### src/rtl/fetch_redirect_unit.sv
// Fetch redirect unit: PC register and IF/ID pipeline register.
// Taken branches and jumps resolved in EX redirect the PC, and the
// wrong-path IF/ID contents are replaced by a bubble. When the instruction
// memory is busy, a redirect is parked in PENDING until the memory is free.
module fetch_redirect_unit #(
  parameter logic [31:0] RESET_VECTOR = 32'h0000_0000,
  parameter logic [31:0] NOP_INSTR    = 32'h0000_0013,
  parameter int unsigned CNT_WIDTH    = 16
) (
  input  logic                 CLK,
  input  logic                 RESET,
  input  logic                 BRANCH_SELECT,
  input  logic [31:0]          TARGET_ADDRESS,
  input  logic                 STALL,
  input  logic                 IMEM_BUSY,
  input  logic [31:0]          INSTRUCTION,
  output logic [31:0]          PC,
  output logic [31:0]          IFID_PC,
  output logic [31:0]          IFID_PC_PLUS_4,
  output logic [31:0]          IFID_INSTRUCTION,
  output logic                 IFID_VALID,
  output logic                 FLUSH,
  output logic                 MISALIGNED,
  output logic [CNT_WIDTH-1:0] REDIRECT_COUNT
);

  typedef enum logic [0:0] {
    ST_RUN     = 1'b0,
    ST_PENDING = 1'b1
  } state_t;

  typedef struct packed {
    logic [31:0] pc;
    logic [31:0] pc_plus_4;
    logic [31:0] instr;
    logic        valid;
  } ifid_t;

  localparam logic [CNT_WIDTH-1:0] CNT_ONE = {{(CNT_WIDTH-1){1'b0}}, 1'b1};

  // Empty IF/ID slot: carries a NOP and is marked invalid.
  function automatic ifid_t bubble();
    ifid_t b;
    b.pc        = 32'h0000_0000;
    b.pc_plus_4 = 32'h0000_0004;
    b.instr     = NOP_INSTR;
    b.valid     = 1'b0;
    return b;
  endfunction

  state_t               state_r,         state_s;
  logic [31:0]          pc_r,            pc_s;
  logic [31:0]          pend_target_r,   pend_target_s;
  ifid_t                ifid_r,          ifid_s;
  logic                 misaligned_r,    misaligned_s;
  logic [CNT_WIDTH-1:0] redirect_count_r, redirect_count_s;
  logic [31:0]          aligned_target_s;

  assign aligned_target_s = {TARGET_ADDRESS[31:2], 2'b00};

  // Next-state and next-register computation; redirect > stall > busy > fetch.
  always_comb begin
    state_s          = state_r;
    pc_s             = pc_r;
    pend_target_s    = pend_target_r;
    ifid_s           = ifid_r;
    misaligned_s     = 1'b0;
    redirect_count_s = redirect_count_r;
    case (state_r)
      ST_RUN: begin
        if (BRANCH_SELECT) begin
          ifid_s       = bubble();
          misaligned_s = |TARGET_ADDRESS[1:0];
          if (IMEM_BUSY) begin
            // Memory cannot take the new address yet: park the target.
            pend_target_s = aligned_target_s;
            state_s       = ST_PENDING;
          end else begin
            pc_s             = aligned_target_s;
            redirect_count_s = redirect_count_r + CNT_ONE;
          end
        end else if (STALL) begin
          ifid_s = ifid_r;
        end else if (IMEM_BUSY) begin
          ifid_s = bubble();
        end else begin
          ifid_s.pc        = pc_r;
          ifid_s.pc_plus_4 = pc_r + 32'd4;
          ifid_s.instr     = INSTRUCTION;
          ifid_s.valid     = 1'b1;
          pc_s             = pc_r + 32'd4;
        end
      end
      ST_PENDING: begin
        // Stalls and further redirects are ignored until the target lands.
        ifid_s = bubble();
        if (IMEM_BUSY) begin
          state_s = ST_PENDING;
        end else begin
          pc_s             = pend_target_r;
          redirect_count_s = redirect_count_r + CNT_ONE;
          state_s          = ST_RUN;
        end
      end
      default: begin
        state_s = ST_RUN;
        ifid_s  = bubble();
      end
    endcase
  end

  // State and pipeline registers with synchronous reset.
  always_ff @(posedge CLK) begin
    if (RESET) begin
      state_r          <= ST_RUN;
      pc_r             <= RESET_VECTOR;
      pend_target_r    <= 32'h0000_0000;
      ifid_r           <= bubble();
      misaligned_r     <= 1'b0;
      redirect_count_r <= {CNT_WIDTH{1'b0}};
    end else begin
      state_r          <= state_s;
      pc_r             <= pc_s;
      pend_target_r    <= pend_target_s;
      ifid_r           <= ifid_s;
      misaligned_r     <= misaligned_s;
      redirect_count_r <= redirect_count_s;
    end
  end

  assign PC               = pc_r;
  assign IFID_PC          = ifid_r.pc;
  assign IFID_PC_PLUS_4   = ifid_r.pc_plus_4;
  assign IFID_INSTRUCTION = ifid_r.instr;
  assign IFID_VALID       = ifid_r.valid;
  assign MISALIGNED       = misaligned_r;
  assign REDIRECT_COUNT   = redirect_count_r;
  // The flush has to reach ID/EX in the same cycle the branch resolves.
  assign FLUSH            = BRANCH_SELECT & ~RESET;

endmodule
### config.mk
export PLATFORM = ihp-sg13g2
export DESIGN_NAME = fetch_redirect_unit
export DESIGN_NICKNAME = d
export VERILOG_FILES = /design/src/rtl/fetch_redirect_unit.sv
export SDC_FILE = /design/constraint.sdc
export NUM_CORES = 1
export LEC_CHECK = 0
export BUFFER_PORTS_ARGS = -buffer_cell sg13g2_buf_1
export CAP_MARGIN = 25
export CORE_MARGIN = 24
export CORE_UTILIZATION = 55
export CTS_BUF_LIST = sg13g2_buf_16
export DETAILED_ROUTE_END_ITERATION = 10
export MAX_ROUTING_LAYER = Metal4
export PLACE_DENSITY = 0.82
export SETUP_SLACK_MARGIN = 0.1
export SYNTH_ARGS = -nofsm -noshare
export SYNTH_HDL_FRONTEND = slang
export SYNTH_SLANG_ARGS = --single-unit
### constraint.sdc
create_clock -name CLK -period 3.3 [get_ports CLK]
set_input_delay 0.33 -clock CLK [delete_from_list [all_inputs] [get_ports CLK]]
set_output_delay 0.33 -clock CLK [all_outputs]
set_load 0.005 [all_outputs]
### Word level (Yosys, flattened, before mapping)

Index checks and enable logic that the tools add are counted.

| cells by class | value |
|---|---|
| add/subtract/negate cells | 2 |
| reductions and logical operators | 4 |
| multiplexer cells | 16 |
| bitwise gates (word level) | 4 |
| eq/ne operators | 4 |

Operator list:

| cell | number |
|---|---|
| $mux W97 | 3 |
| $pmux W97 S2 | 1 |
| $mux W32 | 5 |
| $pmux W32 S2 | 1 |
| $add A32 B3 Y32 const B | 1 |
| $mux W16 | 2 |
| $pmux W16 S2 | 1 |
| $add A16 B1 Y16 const B | 1 |
| $ne A2 B2 Y1 const B | 3 |
| $reduce_and A3 Y1 | 2 |
| $ne A3 B3 Y1 const B | 1 |
| $not A1 Y1 | 3 |
| $reduce_or A3 Y1 | 1 |
| $mux W1 | 2 |
| $pmux W1 S2 | 1 |
| $reduce_or A2 Y1 | 1 |
| $and A1 B1 Y1 | 1 |

| storage, ports and cells | value |
|---|---|
| register bits after elaboration | 177 |
| word-level logic and storage cells | 39 |
| input bits | 69 |

### Logic depth before layout (Yosys ltp)

Gate-level depths: netlist of run 1.

| depth | value |
|---|---|
| word-level depth | 5 |
| mapped depth | 9 |
| mapped depth without buffers | 5 |

### Worst setup path after synthesis of run 1

OpenSTA, ideal clock, no wires.

| path | value |
|---|---|
| path type | register to register |
| start point | register pc_r[7], in the netlist PC[7] |
| end point | register pc_r[27], in the netlist PC[27] |
| required time | 3.174 ns |
| cell stages (with the launch flop) | 9 |
| data arrival time | 1.246 ns |
| slack | 1.928 ns |
| setup time | 0.126 ns |
| cell sequence | dfrbpq_1 -> buf_2 -> nand3_1 -> buf_4 -> or4_1 -> buf_2 -> nor4_1 -> mux2_1 -> a21oi_1 |

| on the way | value |
|---|---|
| cells in the longest elaborated chain, start to end | 5 |

Ends and longest elaborated chain:

| what | line | text |
|---|---|---|
| from (decl) | 52 | `logic [31:0] pc_r, pc_s;` |
| from (signal assigned) | 123 | `pc_r <= pc_s;` |
| $add A32 B3 Y32 | 91 | `pc_s = pc_r + 32'd4;` |
| $mux W32 | 84 | `end else if (IMEM_BUSY) begin` |
| $mux W32 | 82 | `end else if (STALL) begin` |
| $mux W32 | 71 | `if (BRANCH_SELECT) begin` |
| $pmux W32 S2 | 69 | `case (state_r)` |

Every way passes these cells. The select of a mux whose other input is x is not followed.
A chain may end at the register's enable or synchronous reset.

### Worst setup path in the final report of run 1

| path | value |
|---|---|
| start point | register pc_r[7], in the netlist PC[7] |
| end point | register pc_r[22], in the netlist PC[22] |

Same word-level chain as after synthesis.

==> results of run 1 <==
area by class of cell:
type / instances / share of cell area
Inverter: 17 / 0.004476
Clock buffer: 49 / 0.1075
Clock inverter: 11 / 0.002896
Tie cell: 177 / 0.06214
Multi-Input combinational cell: 668 / 0.3061
Timing Repair Buffer: 318 / 0.1116
Sequential cell: 171 / 0.4052
layer usage:
layer | up-vias | part of all wire | global-route usage
Metal5 | - | 0 | -
Metal4 | 0 | 0.037 | 0.003697
Metal3 | 246 | 0.44 | 0.1693
Metal2 | 3748 | 0.52 | 0.2767
Metal1 | 4144 | - | -
metrics by stage:
| step | total power [mW] | instance area (um2) | utilization | std cells |
|---|---|---|---|---|
| 5_1_grt | 6.276 | 20670 | 0.7357 | 1411 |
| 3_5_place_dp | 3.177 | 18390 | 0.6544 | 1351 |
| 4_1_cts | 6.142 | 20670 | 0.7357 | 1411 |
| 6_report | 6.142 | 20670 | 0.7357 | 1411 |
| 2_1_floorplan | 3.078 | 17020 | - | 1148 |
| 3_3_place_gp | 3.170 | 18390 | 0.6544 | 1351 |
worst paths after layout:
check                                  start                              end  cells after the start
max                       PC[7]$_SDFFE_PP0P_              PC[22]$_SDFFE_PP0P_                      6
min reg2reg  IFID_PC_PLUS_4[17]$_SDFFE_PP0P_  IFID_PC_PLUS_4[17]$_SDFFE_PP0P_                      2
max reg2reg               PC[7]$_SDFFE_PP0P_              PC[22]$_SDFFE_PP0P_                      6
min                       TARGET_ADDRESS[17]   pend_target_r[17]$_SDFFE_PP0P_                      3
cell families after synthesis:
family                 Yosys count
buffers and inverters          132
AO/OA/AOI/OAI                  236
flip-flops                     171
AND/OR/NAND/NOR                378
other                            2
XOR/XNOR                        42
multiplexers                    12
worst max-delay path, stage by stage, from the launching register on:
cell and delay (ns):
sg13g2_dfrbpq_1 0.25, sg13g2_nand3_1 0.33, sg13g2_nor4_1 0.68, sg13g2_buf_1 0.23, sg13g2_nand3_1 0.14, sg13g2_a221oi_1 0.18
sg13g2_nor2_1 0.06
power by group:
group | switching [mW] | internal, mW | total (mW)
logic | 0.182 | 0.0870 | 0.269
registers | 0.0322 | 2.87 | 2.90
clock network | 0.814 | 2.16 | 2.97
sequential cells by signal, summed over array words and instances (netlist names):
register and flops:
PC 30, IFID_VALID 1, IFID_PC 30, REDIRECT_COUNT 16, IFID_INSTRUCTION 32, MISALIGNED 1, IFID_PC_PLUS_4 30, state_r 1
pend_target_r 30
Yosys cell counts (all sizes together):
cell	n
xor2	15
or2	4
inv	17
or3	2
nand2b	15
nor4	17
and4	11
tiehi	1
nor2b	5
nand3b	4
a22oi	68
and2	8
nor2	100
or4	3
mux2	12
nand3	30
nand2	149
a221oi	4
a21oi	81
tielo	1
o21ai	74
nor3	14
a21o	9
dfrbpq	171
xnor2	27
and3	4
buf	115
nand4	12
==> results.sh, run 1 <==
export IMPL_hold_worst_slack_ns=0.2279
export IMPL_reg2reg_setup_slack_ns=1.32
export IMPL_via_per_inst=5.768
export IMPL_worst_pin_slew_ns=0.7287
export IMPL_clk_path_buf_depth=3
export IMPL_final_setup_skew_ns=0.006854
export IMPL_synth_simple_area_share=0.2021
export IMPL_setup_ws_ns=1.321
export IMPL_fp_coreArea_um2=28100
export IMPL_setup_tns_ns=0
export IMPL_root_buffer="sg13g2_buf_16"
export IMPL_synth_seq_area_share=0.5321
export IMPL_finalCritPeriodShare=0.5998
export IMPL_timing_final_hold_violations=0
export IMPL_ff_latch_area_um2=8377
export IMPL_die_h_um=217.2
export IMPL_clk_transition_reported_paths_ns=0.02
export IMPL_floorplan_rows=44
export IMPL_vias=8138
export IMPL_num_cts_buffers=49
export IMPL_max_fanout_violation_count=1
export IMPL_htree_num_levels=5
export IMPL_metal4_length_um=1462
export IMPL_final_antenna_net_count=0
export IMPL_clock_fmax_mhz=505.2
export IMPL_area_growth_synth_to_final_pct=31.28
export IMPL_timing_critical_path_fanout_max=8
export IMPL_place_worst_setup_slack_ns=1.366
export IMPL_violations_in_the_final_reports="max-fanout violations"
export IMPL_nets=1471
export IMPL_fp_dieW_um=217.2
export IMPL_maximum_vdd_ir_drop_mv=3.455
export IMPL_synth_top_area_cell="sg13g2_dfrbpq_1"
export IMPL_mapped_cell_area_um2=15750
export IMPL_hold_buffers=0
export IMPL_post_route_cells_drive_above_1_share=0.03756
export IMPL_synth_comb_area_leader="simple AND/OR/NAND/NOR gates"
export IMPL_clock_sinks=171
export IMPL_drc=0
export IMPL_die_area_um2=47180
export IMPL_finalCriticalPeriod_ns=1.979
export IMPL_ys_types=33
export IMPL_layout_common_cells="sg13g2_buf_1, sg13g2_dfrbpq_1, sg13g2_tiehi"
export IMPL_p_leak_nw=593.2
export IMPL_detail_route_wirelength_um=39330
export IMPL_floorplan_initialDensity=0.5604
export IMPL_grt_pass1_wl_um=60180
export IMPL_layout_cells_most_common="sg13g2_buf_1"
export IMPL_worst_setup_path_end_kind="flop"
export IMPL_outcome="finished with violations"
export IMPL_wirelength_metal2_um=20580
export IMPL_synthDominantCellAreaShare=0.5321
export IMPL_antenna_violations_before_repair=0
export IMPL_crit_path_class="flop to flop"
export IMPL_clk_latency_ns=0.29
export IMPL_drt_first_iter_violations=586
export IMPL_globalRouteTotalUtil=0.1516
export IMPL_synth_top_cells_by_area="sg13g2_dfrbpq_1, sg13g2_nand2_1, sg13g2_a22oi_1, sg13g2_a21oi_1, sg13g2_nor2_1"
export IMPL_syn_inst=973
export IMPL_multiInputGateArea_um2=6329
export IMPL_ys_seq_elements=171
export IMPL_syn_area_per_cell_um2=16.18
export IMPL_setup_violations_final=0
export IMPL_synth_compound_area_frac=0.1471
export IMPL_taps=0
export IMPL_post_cts_setup_buffers=0
export IMPL_antennaDiodeCount=0
export IMPL_yosysWarningCount=1
export IMPL_drtPass1Iterations=5
export IMPL_place_gp_congestion=0.7368
export IMPL_post_synth_mux_area_share=0.01383
export IMPL_buffers_on_ports=209
export IMPL_route_detailed_wl_per_inst_um=27.87
export IMPL_amount_of_wire_on_metal3_after_detailed_routing_um=17280
export IMPL_post_cts_resized=0
export IMPL_globalRouteOverflowTotal=0
export IMPL_cts_tree="built"
export IMPL_arrival_ns=2.14
export IMPL_grt_start_max_net_pins=17
export IMPL_hold_path_class="input pin to flop"
export IMPL_worstPathRequired_ns=3.46
export IMPL_power_density_nw_per_um2=297.1
export IMPL_ios=216
export IMPL_cap_viol_max_count=0
export IMPL_maxSlewHeadroom=0.7094
export IMPL_synth_xor_area_share=0.03872
export IMPL_final_fill_count=1256
export IMPL_worst_setup_start_kind="flop"
export IMPL_unrepaired_setup_endpoints_after_global_routing="no"
export IMPL_timing_max_transition_violations_final=0
export IMPL_detailed_place_hpwl_um=30530
export IMPL_grt_pass1_vias=8271
(Power assumes the default switching activity.)
==> run 2, diff against run 1 <==
--- a/config.mk
+++ b/config.mk
@@ -5,14 +5,15 @@
 export SDC_FILE = /design/constraint.sdc
 export NUM_CORES = 1
 export LEC_CHECK = 0
+export ABC_AREA = 1
 export BUFFER_PORTS_ARGS = -buffer_cell sg13g2_buf_1
 export CAP_MARGIN = 25
 export CORE_MARGIN = 24
-export CORE_UTILIZATION = 55
+export CORE_UTILIZATION = 48
 export CTS_BUF_LIST = sg13g2_buf_16
 export DETAILED_ROUTE_END_ITERATION = 10
 export MAX_ROUTING_LAYER = Metal4
-export PLACE_DENSITY = 0.82
+export PLACE_DENSITY = 0.78
 export SETUP_SLACK_MARGIN = 0.1
 export SYNTH_ARGS = -nofsm -noshare
 export SYNTH_HDL_FRONTEND = slang
==> constraint.sdc (replaced) <==
create_clock -name CLK -period 1.63 [get_ports CLK]
set_input_delay 0.163 -clock CLK [delete_from_list [all_inputs] [get_ports CLK]]
set_output_delay 0.163 -clock CLK [all_outputs]
set_load 0.005 [all_outputs]
==> run 2 against run 1 <==
Effect of this change: die area grew 1.4%; non-clock buffer count grew 71; the flow finishes with violations (max-fanout violations, negative setup slack); maximum frequency shrank 14%; combinational power grew 130%; sequential power grew 100%.
==> results.sh, run 2 <==
export IMPL_multiInputGateArea_um2=4790
export IMPL_timing_final_hold_violations=0
export IMPL_cts_tree="built"
export IMPL_worst_setup_start_kind="flop"
export IMPL_timing_critical_path_fanout_max=4
export IMPL_cap_viol_max_count=0
export IMPL_clock_sinks=171
export IMPL_clk_latency_ns=0.30
export IMPL_outcome="finished with violations"
export IMPL_root_buffer="sg13g2_buf_16"
export IMPL_ios=216
export IMPL_violations_in_the_final_reports="max-fanout violations, negative setup slack"
export IMPL_synth_top_cells_by_area="sg13g2_dfrbpq_1, sg13g2_nor2_1, sg13g2_a22oi_1, sg13g2_a21oi_1, sg13g2_a221oi_1"
export IMPL_nets=1447
export IMPL_grt_util_metal2=0.2544
export IMPL_route_detailed_wl_per_inst_um=26.04
export IMPL_busiest_layer="Metal2"
export IMPL_area_growth_synth_to_final_pct=44.85
export IMPL_p_leak_nw=641.3
export IMPL_crit_path_class="flop to flop"
export IMPL_crit_path_cell_trace="nand2_2 -> nor3_2 -> nand4_1 -> nor3_2 -> nand4_1 -> nor3_2 -> nand4_1 -> buf_2 -> nor3_2 -> nand3_1 -> nor3_2 -> nand3_1 -> buf_4 -> nor3_2 -> nand2_2 -> nand2_2 -> nand3_1 -> a21oi_1"
export IMPL_path_delay_family="simple AND/OR/NAND/NOR gates"
export IMPL_critical_path_max_stage_delay_ns=0.19
export IMPL_final_antenna_net_count=0
export IMPL_setup_violations_final=33
export IMPL_synth_simple_area_share=0.1452
export IMPL_worstPathRequired_ns=1.79
export IMPL_maximum_vdd_ir_drop_mv=16.84
export IMPL_drc=0
export IMPL_synth_xor_area_share=0.002075
export IMPL_clock_fmax_mhz=432.2
export IMPL_setup_ws_ns=-0.6837
export IMPL_place_gp_congestion=0.7040
export IMPL_synth_compound_area_frac=0.1777
export IMPL_antenna_violations_before_repair=0
export IMPL_globalRouteTotalUtil=0.1357
export IMPL_power_density_nw_per_um2=618.7
export IMPL_worstReg2RegEnd="IFID_PC_PLUS_4[31]$_SDFFE_PP0P_"
export IMPL_post_synth_mux_area_share=0.001297
export IMPL_post_place_cells=1311
export IMPL_floorplan_initialDensity=0.4939
export IMPL_fp_dieW_um=218.8
export IMPL_maxSlewHeadroom=0.9113
export IMPL_yosysWarningCount=1
export IMPL_unrepaired_setup_endpoints_after_global_routing="yes"
export IMPL_die_area_um2=47860
export IMPL_grt_start_max_net_pins=17
export IMPL_ys_types=28
export IMPL_crit_buf_inv=2
export IMPL_final_setup_skew_ns=0.02016
export IMPL_synthDominantCellAreaShare=0.5986
export IMPL_layout_common_cells="sg13g2_buf_1, sg13g2_tiehi, sg13g2_dfrbpq_1"
export IMPL_buffers_on_ports=209
export IMPL_reg2reg_setup_slack_ns=-0.68
export IMPL_detail_route_wirelength_um=36120
export IMPL_hold_path_class="input pin to flop"
export IMPL_clk_transition_reported_paths_ns=0.02
export IMPL_finalCriticalPeriod_ns=2.314
export IMPL_max_fanout_violation_count=1
export IMPL_synth_top_cells_by_count="sg13g2_dfrbpq_1, sg13g2_nor2_1, sg13g2_inv_1"
export IMPL_num_cts_buffers=49
export IMPL_detailed_place_hpwl_um=28210
export IMPL_timing_max_transition_violations_final=0
export IMPL_final_fill_count=1309
export IMPL_antennaDiodeCount=0
export IMPL_arrival_ns=2.47
export IMPL_ys_seq_elements=171
export IMPL_hold_end="IFID_INSTRUCTION[11]$_SDFFE_PP0P_"
export IMPL_yosys_most_used_dff="sg13g2_dfrbpq_1"
export IMPL_htree_num_levels=5
export IMPL_worst_pin_slew_ns=0.2225
export IMPL_syn_area_per_cell_um2=16.86
export IMPL_r2r_worst_path_cells=18
export IMPL_ff_latch_area_um2=8383
export IMPL_post_route_cells_drive_above_1_share=0.1081
export IMPL_instances_no_fill=1387
export IMPL_synth_most_common_cell="sg13g2_dfrbpq_1"
export IMPL_hold_path_startpoint="INSTRUCTION[11]"
export IMPL_clk_path_buf_depth=3
export IMPL_via_per_inst=5.462
export IMPL_synth_top_area_cell="sg13g2_dfrbpq_1"
export IMPL_globalRouteOverflowTotal=0
export IMPL_grt_pass1_wl_um=54310
export IMPL_floorplan_rows=44
export IMPL_die_h_um=218.8
export IMPL_drt_first_iter_violations=380
export IMPL_mapped_cell_area_um2=14000
export IMPL_global_route_track_usage_on_metal3=0.1473
export IMPL_vias=7576
export IMPL_drtPass1Iterations=5
export IMPL_finalCritPeriodShare=1.419
export IMPL_taps=0
export IMPL_cpMaxStageDelayCell="sg13g2_dfrbpq_2"
export IMPL_critPathMostFrequentCell="sg13g2_nor3_2"
export IMPL_grt_metal4_usage=0.001927
export IMPL_flip_flop_count_of_the_largest_register_after_layout=32
export IMPL_fp_coreArea_um2=28340
export IMPL_grt_pass1_vias=7731
export IMPL_r2r_start="PC[3]$_SDFFE_PP0P_"
export IMPL_timing_hold_worst_path_depth=3
export IMPL_syn_inst=830
export IMPL_layout_cells_most_common="sg13g2_buf_1"
export IMPL_worst_setup_path_end_kind="flop"
export IMPL_synth_comb_area_leader="compound AO/OA/AOI/OAI gates"
export IMPL_hold_worst_slack_ns=0.05856
export IMPL_synth_seq_area_share=0.5986
[run 2: cell count changes in the layout (fill, tap and decap cells not counted), moves of 23 or more]
cell             change
sg13g2_nand2_1      -94
sg13g2_nand3_1      -23
sg13g2_xnor2_1      -25
sg13g2_o21ai_1      -23
sg13g2_a221oi_1     +38
sg13g2_buf_1        +46
sg13g2_inv_1        +57
[run 2: worst register-to-register path, stage delays in order (launching register included)]
cell and delay, ns:
sg13g2_dfrbpq_2 0.19, sg13g2_nand2_2 0.06, sg13g2_nor3_2 0.09, sg13g2_nand4_1 0.17, sg13g2_nor3_2 0.13, sg13g2_nand4_1 0.17
sg13g2_nor3_2 0.15, sg13g2_nand4_1 0.11, sg13g2_buf_2 0.11, sg13g2_nor3_2 0.09, sg13g2_nand3_1 0.12, sg13g2_nor3_2 0.12
sg13g2_nand3_1 0.11, sg13g2_buf_4 0.11, sg13g2_nor3_2 0.13, sg13g2_nand2_2 0.08, sg13g2_nand2_2 0.04, sg13g2_nand3_1 0.10
sg13g2_a21oi_1 0.10
[run 2: routing by layer]
metal   vias up  wire [um]  share of wire
Metal5        -          0              0
Metal4        0       1273          0.035
Metal3      213      15010           0.42
Metal2     3460      19830           0.55
Metal1     3903          -              -
[run 2: cells by family (layout without fill, tap and decap cells)]
family                 after synthesis  count (layout)
AO/OA/AOI/OAI                      236             236
XOR/XNOR                             2               2
buffers and inverters              162             544
flip-flops                         171             171
multiplexers                         1               1
other                                2             177
AND/OR/NAND/NOR                    256             256
[run 2: worst max path at each step]
stage | start | to | slack, ns | cells past startpoint
2_1_floorplan | PC[3]$_SDFFE_PP0P_ | IFID_PC_PLUS_4[31]$_SDFFE_PP0P_ | -0.65 | 17
3_3_place_gp | PC[3]$_SDFFE_PP0P_ | IFID_PC_PLUS_4[31]$_SDFFE_PP0P_ | -0.62 | 18
3_5_place_dp | PC[3]$_SDFFE_PP0P_ | PC[31]$_SDFFE_PP0P_ | -0.73 | 18
4_1_cts | PC[3]$_SDFFE_PP0P_ | PC[31]$_SDFFE_PP0P_ | -0.68 | 18
5_1_grt | PC[3]$_SDFFE_PP0P_ | IFID_PC_PLUS_4[31]$_SDFFE_PP0P_ | -0.94 | 18
6_report | PC[3]$_SDFFE_PP0P_ | IFID_PC_PLUS_4[31]$_SDFFE_PP0P_ | -0.68 | 18
[run 2: timing repair]
action | CTS | global route
pin swaps | 2 | 9
gates resized for setup | 5 | 34
setup buffers | 4 | 9
setup endpoints to repair | 40 | 98
hold endpoints to repair | 0 | 3
gates cloned | 0 | 0
hold buffers | 0 | 3
[run 2: cell type report]
type                    instances  share of cell area
flip-flops and latches        171              0.4135
multi-input cells             495              0.2363
repair buffers                389              0.1468
clock buffers                  49              0.1096
tie cells                     177             0.06336
inverters                      95             0.02756
clock inverters                11            0.002953
[run 2: power by group]
| part | switching, mW | internal [mW] | total, mW |
|---|---|---|---|
| registers | 0.0670 | 5.87 | 5.94 |
| clock network | 1.61 | 4.37 | 5.98 |
| logic | 0.418 | 0.210 | 0.628 |
| total | 2.09 | 10.4 | 12.5 |
[run 2: through the flow]
step                      cell area, um2  TNS [ns]  power, mW  setup slack, ns    util
after floorplan                    15420    -9.638      6.282          -0.6512       -
after global placement             17670    -10.69      6.543          -0.6175  0.6233
after detailed placement           17670    -13.78      6.563          -0.7307  0.6233
after CTS                          20010    -12.60      12.56          -0.6836  0.7060
after global routing               20270    -18.50      12.86          -0.9368  0.7154
final                              20270    -12.32      12.54          -0.6837  0.7154
==> run 3, diff against run 2 <==
--- a/config.mk
+++ b/config.mk
@@ -8,12 +8,14 @@
 export ABC_AREA = 1
 export BUFFER_PORTS_ARGS = -buffer_cell sg13g2_buf_1
 export CAP_MARGIN = 25
+export CELL_PAD_IN_SITES_DETAIL_PLACEMENT = 0
+export CELL_PAD_IN_SITES_GLOBAL_PLACEMENT = 2
 export CORE_MARGIN = 24
-export CORE_UTILIZATION = 48
+export CORE_UTILIZATION = 31
 export CTS_BUF_LIST = sg13g2_buf_16
 export DETAILED_ROUTE_END_ITERATION = 10
 export MAX_ROUTING_LAYER = Metal4
-export PLACE_DENSITY = 0.78
+export PLACE_DENSITY_LB_ADDON = 0.1
 export SETUP_SLACK_MARGIN = 0.1
 export SYNTH_ARGS = -nofsm -noshare
 export SYNTH_HDL_FRONTEND = slang
==> run 3 against run 2 <==
Effect of this change: the run still ends with max-fanout violations, negative setup slack unresolved; register-to-register slack lost 0.17 ns; sequential share of layout area decreased by 2.0 points; cell area increased by 5.1%; via count is 1.8% lower; die area increased by 42%; critical endpoint is now PC[7]$_SDFFE_PP0P_; highest routed layer unchanged.
==> results.sh, run 3 (synthesis results as in run 2) <==
export IMPL_setup_tns_ns=-22.36
export IMPL_root_buffer="sg13g2_buf_16"
export IMPL_grt_pass1_vias=7998
export IMPL_cap_viol_max_count=0
export IMPL_p_int_mw=10.50
export IMPL_power_switching_mw=2.191
export IMPL_worst_pin_slew_ns=0.2246
export IMPL_drtPass1Iterations=4
export IMPL_switching_share_of_power=0.1727
export IMPL_setup_ws_ns=-0.8493
export IMPL_detail_route_wirelength_um=39170
export IMPL_outcome="finished with violations"
export IMPL_clock_fmax_mhz=403.3
export IMPL_p_leak_nw=1533
export IMPL_drc=0
export IMPL_post_route_cells_drive_above_1_share=0.1397
export IMPL_setup_worst_path_end="PC[7]$_SDFFE_PP0P_"
export IMPL_htree_num_levels=5
export IMPL_setup_violations_final=53
export IMPL_cts_tree="built"
export IMPL_antenna_violations_before_repair=0
export IMPL_ff_latch_area_um2=8384
export IMPL_clk_latency_ns=0.30
export IMPL_worst_setup_path_end_kind="flop"
export IMPL_final_antenna_net_count=0
export IMPL_worst_setup_path_startpoint="PC[2]$_SDFFE_PP0P_"
export IMPL_antennaDiodeCount=0
export IMPL_buffers_on_ports=209
export IMPL_cpMaxStageDelayCell="sg13g2_dfrbpq_2"
export IMPL_crit_path_class="flop to flop"
export IMPL_clk_path_buf_depth=3
export IMPL_area_growth_synth_to_final_pct=52.22
export IMPL_drt_first_iter_violations=326
export IMPL_finalCriticalPeriod_ns=2.479
export IMPL_grt_pass1_wl_um=58270
export IMPL_layout_common_cells="sg13g2_buf_1, sg13g2_tiehi, sg13g2_dfrbpq_1"
export IMPL_hold_path_class="input pin to flop"
export IMPL_floorplan_initialDensity=0.3173
export IMPL_route_detailed_wl_per_inst_um=26.55
export IMPL_maximum_vdd_ir_drop_mv=8.055
export IMPL_taps=0
export IMPL_instances_no_fill=1475
export IMPL_worstReg2RegEnd="PC[7]$_SDFFE_PP0P_"
export IMPL_critical_path_max_stage_delay_ns=0.18
export IMPL_max_fanout_violation_count=1
export IMPL_maxSlewHeadroom=0.9104
export IMPL_worst_setup_start_kind="flop"
export IMPL_vias=7442
export IMPL_arrival_ns=2.64
export IMPL_num_cts_buffers=49
export IMPL_flip_flop_count_of_the_largest_register_after_layout=32
export IMPL_violations_in_the_final_reports="max-fanout violations, negative setup slack"
export IMPL_wirelength_metal2_um=20130
export IMPL_critPathMostFrequentCell="sg13g2_buf_1"
export IMPL_die_h_um=260.5
export IMPL_timing_max_transition_violations_final=0
export IMPL_worstPathRequired_ns=1.79
export IMPL_metal4_length_um=679
export IMPL_power_density_nw_per_um2=595.6
export IMPL_reg2reg_setup_slack_ns=-0.85
export IMPL_r2r_worst_path_cells=31
export IMPL_layout_cells_most_common="sg13g2_buf_1"
export IMPL_amount_of_wire_on_metal3_after_detailed_routing_um=18360
export IMPL_ios=216
export IMPL_fp_dieW_um=260.5
export IMPL_final_setup_skew_ns=0.01262
export IMPL_final_fill_count=2691
export IMPL_timing_final_hold_violations=0
export IMPL_power_sequential_fraction=0.467
export IMPL_multiInputGateArea_um2=4877
export IMPL_nets=1534
export IMPL_clock_sinks=171
export IMPL_via_per_inst=5.045
export IMPL_grt_start_max_net_pins=17
export IMPL_globalRouteTotalUtil=0.1047
export IMPL_fp_coreArea_um2=44110
export IMPL_clk_transition_reported_paths_ns=0.02
export IMPL_unrepaired_setup_endpoints_after_global_routing="yes"
export IMPL_post_place_cells=1320
export IMPL_r2r_start="PC[2]$_SDFFE_PP0P_"
export IMPL_power_share_combinational=0.054
export IMPL_timing_critical_path_fanout_max=3
export IMPL_globalRouteOverflowTotal=0
export IMPL_finalCritPeriodShare=1.521
export IMPL_floorplan_rows=55
export IMPL_die_area_um2=67850
export IMPL_detailed_place_hpwl_um=30420
export IMPL_share_clk_of_total_power=0.479
export IMPL_place_gp_congestion=0.6985
run 3: cell types whose count changed in the layout (fill, tap and decap cells not counted), sizes merged:
cell         previous run  this run
buf                   435       512
dlygate4sd3             3        13
inv                   106       107
run 3: layer usage:
| layer | part of all wire | GRT usage | up-vias |
|---|---|---|---|
| Metal2 | 0.51 | 0.1787 | 3279 |
| Metal1 | - | - | 4087 |
| Metal5 | 0 | - | - |
| Metal3 | 0.47 | 0.1280 | 76 |
| Metal4 | 0.017 | 0.001137 | 0 |
run 3: metrics by stage:
stage	utilization	total power, mW	hold slack [ns]	cell area (um2)	setup slack [ns]
after floorplan	-	6.282	0.2585	15420	-0.6512
after global placement	0.4053	6.620	0.2731	17880	-0.6799
after detailed placement	0.4053	6.619	0.2795	17880	-0.7319
after CTS	0.4722	12.75	0.0006324	20830	-0.7219
after global routing	0.4830	13.09	0.0009410	21300	-1.047
final	0.4830	12.69	0.06173	21300	-0.8493
run 3: worst min-delay path by stage:
stage | startpoint | to | slack [ns] | depth (start not counted)
after floorplan | IMEM_BUSY | state_r$_SDFF_PP0_ | 0.26 | 1
after CTS | INSTRUCTION[22] | IFID_INSTRUCTION[22]$_SDFFE_PP0P_ | 0.0006 | 3
after global placement | REDIRECT_COUNT[15]$_SDFFE_PP0P_ | REDIRECT_COUNT[15]$_SDFFE_PP0P_ | 0.27 | 1
final | INSTRUCTION[22] | IFID_INSTRUCTION[22]$_SDFFE_PP0P_ | 0.06 | 3
after detailed placement | pend_target_r[23]$_SDFFE_PP0P_ | pend_target_r[23]$_SDFFE_PP0P_ | 0.28 | 2
after global routing | INSTRUCTION[18] | IFID_INSTRUCTION[18]$_SDFFE_PP0P_ | 0.0009 | 3
run 3: power by group through the flow:
stage | Sequential (mW) | Clock, mW | Combinational, mW
after floorplan | 5.97 | 0 | 0.316
after global placement | 5.97 | 0 | 0.653
after detailed placement | 5.97 | 0 | 0.649
after CTS | 5.93 | 6.16 | 0.665
after global routing | 5.94 | 6.37 | 0.782
final | 5.93 | 6.08 | 0.683
run 3: timing repair:
action / CTS / global route
hold endpoints to repair: 1 / 12
setup endpoints to repair: 42 / 68
hold buffers: 1 / 12
setup buffers: 72 / 9
gates resized for setup: 29 / 58
pin swaps: 25 / 17
run 3: worst max-delay path: cells and delay by family, from the launching register on:
kind,cells,cell delay (ns)
flip-flops,1,0.18
buffers and inverters,25,1.63
AND/OR/NAND/NOR,4,0.35
AO/OA/AOI/OAI,2,0.17
run 3: cell type report:
type | instances | area share
Timing Repair Buffer | 476 | 0.1833
Clock inverter | 12 | 0.003066
Tie cell | 177 | 0.06030
Clock buffer | 49 | 0.1043
Inverter | 95 | 0.02657
Multi-Input combinational cell | 495 | 0.2289
Sequential cell | 171 | 0.3935
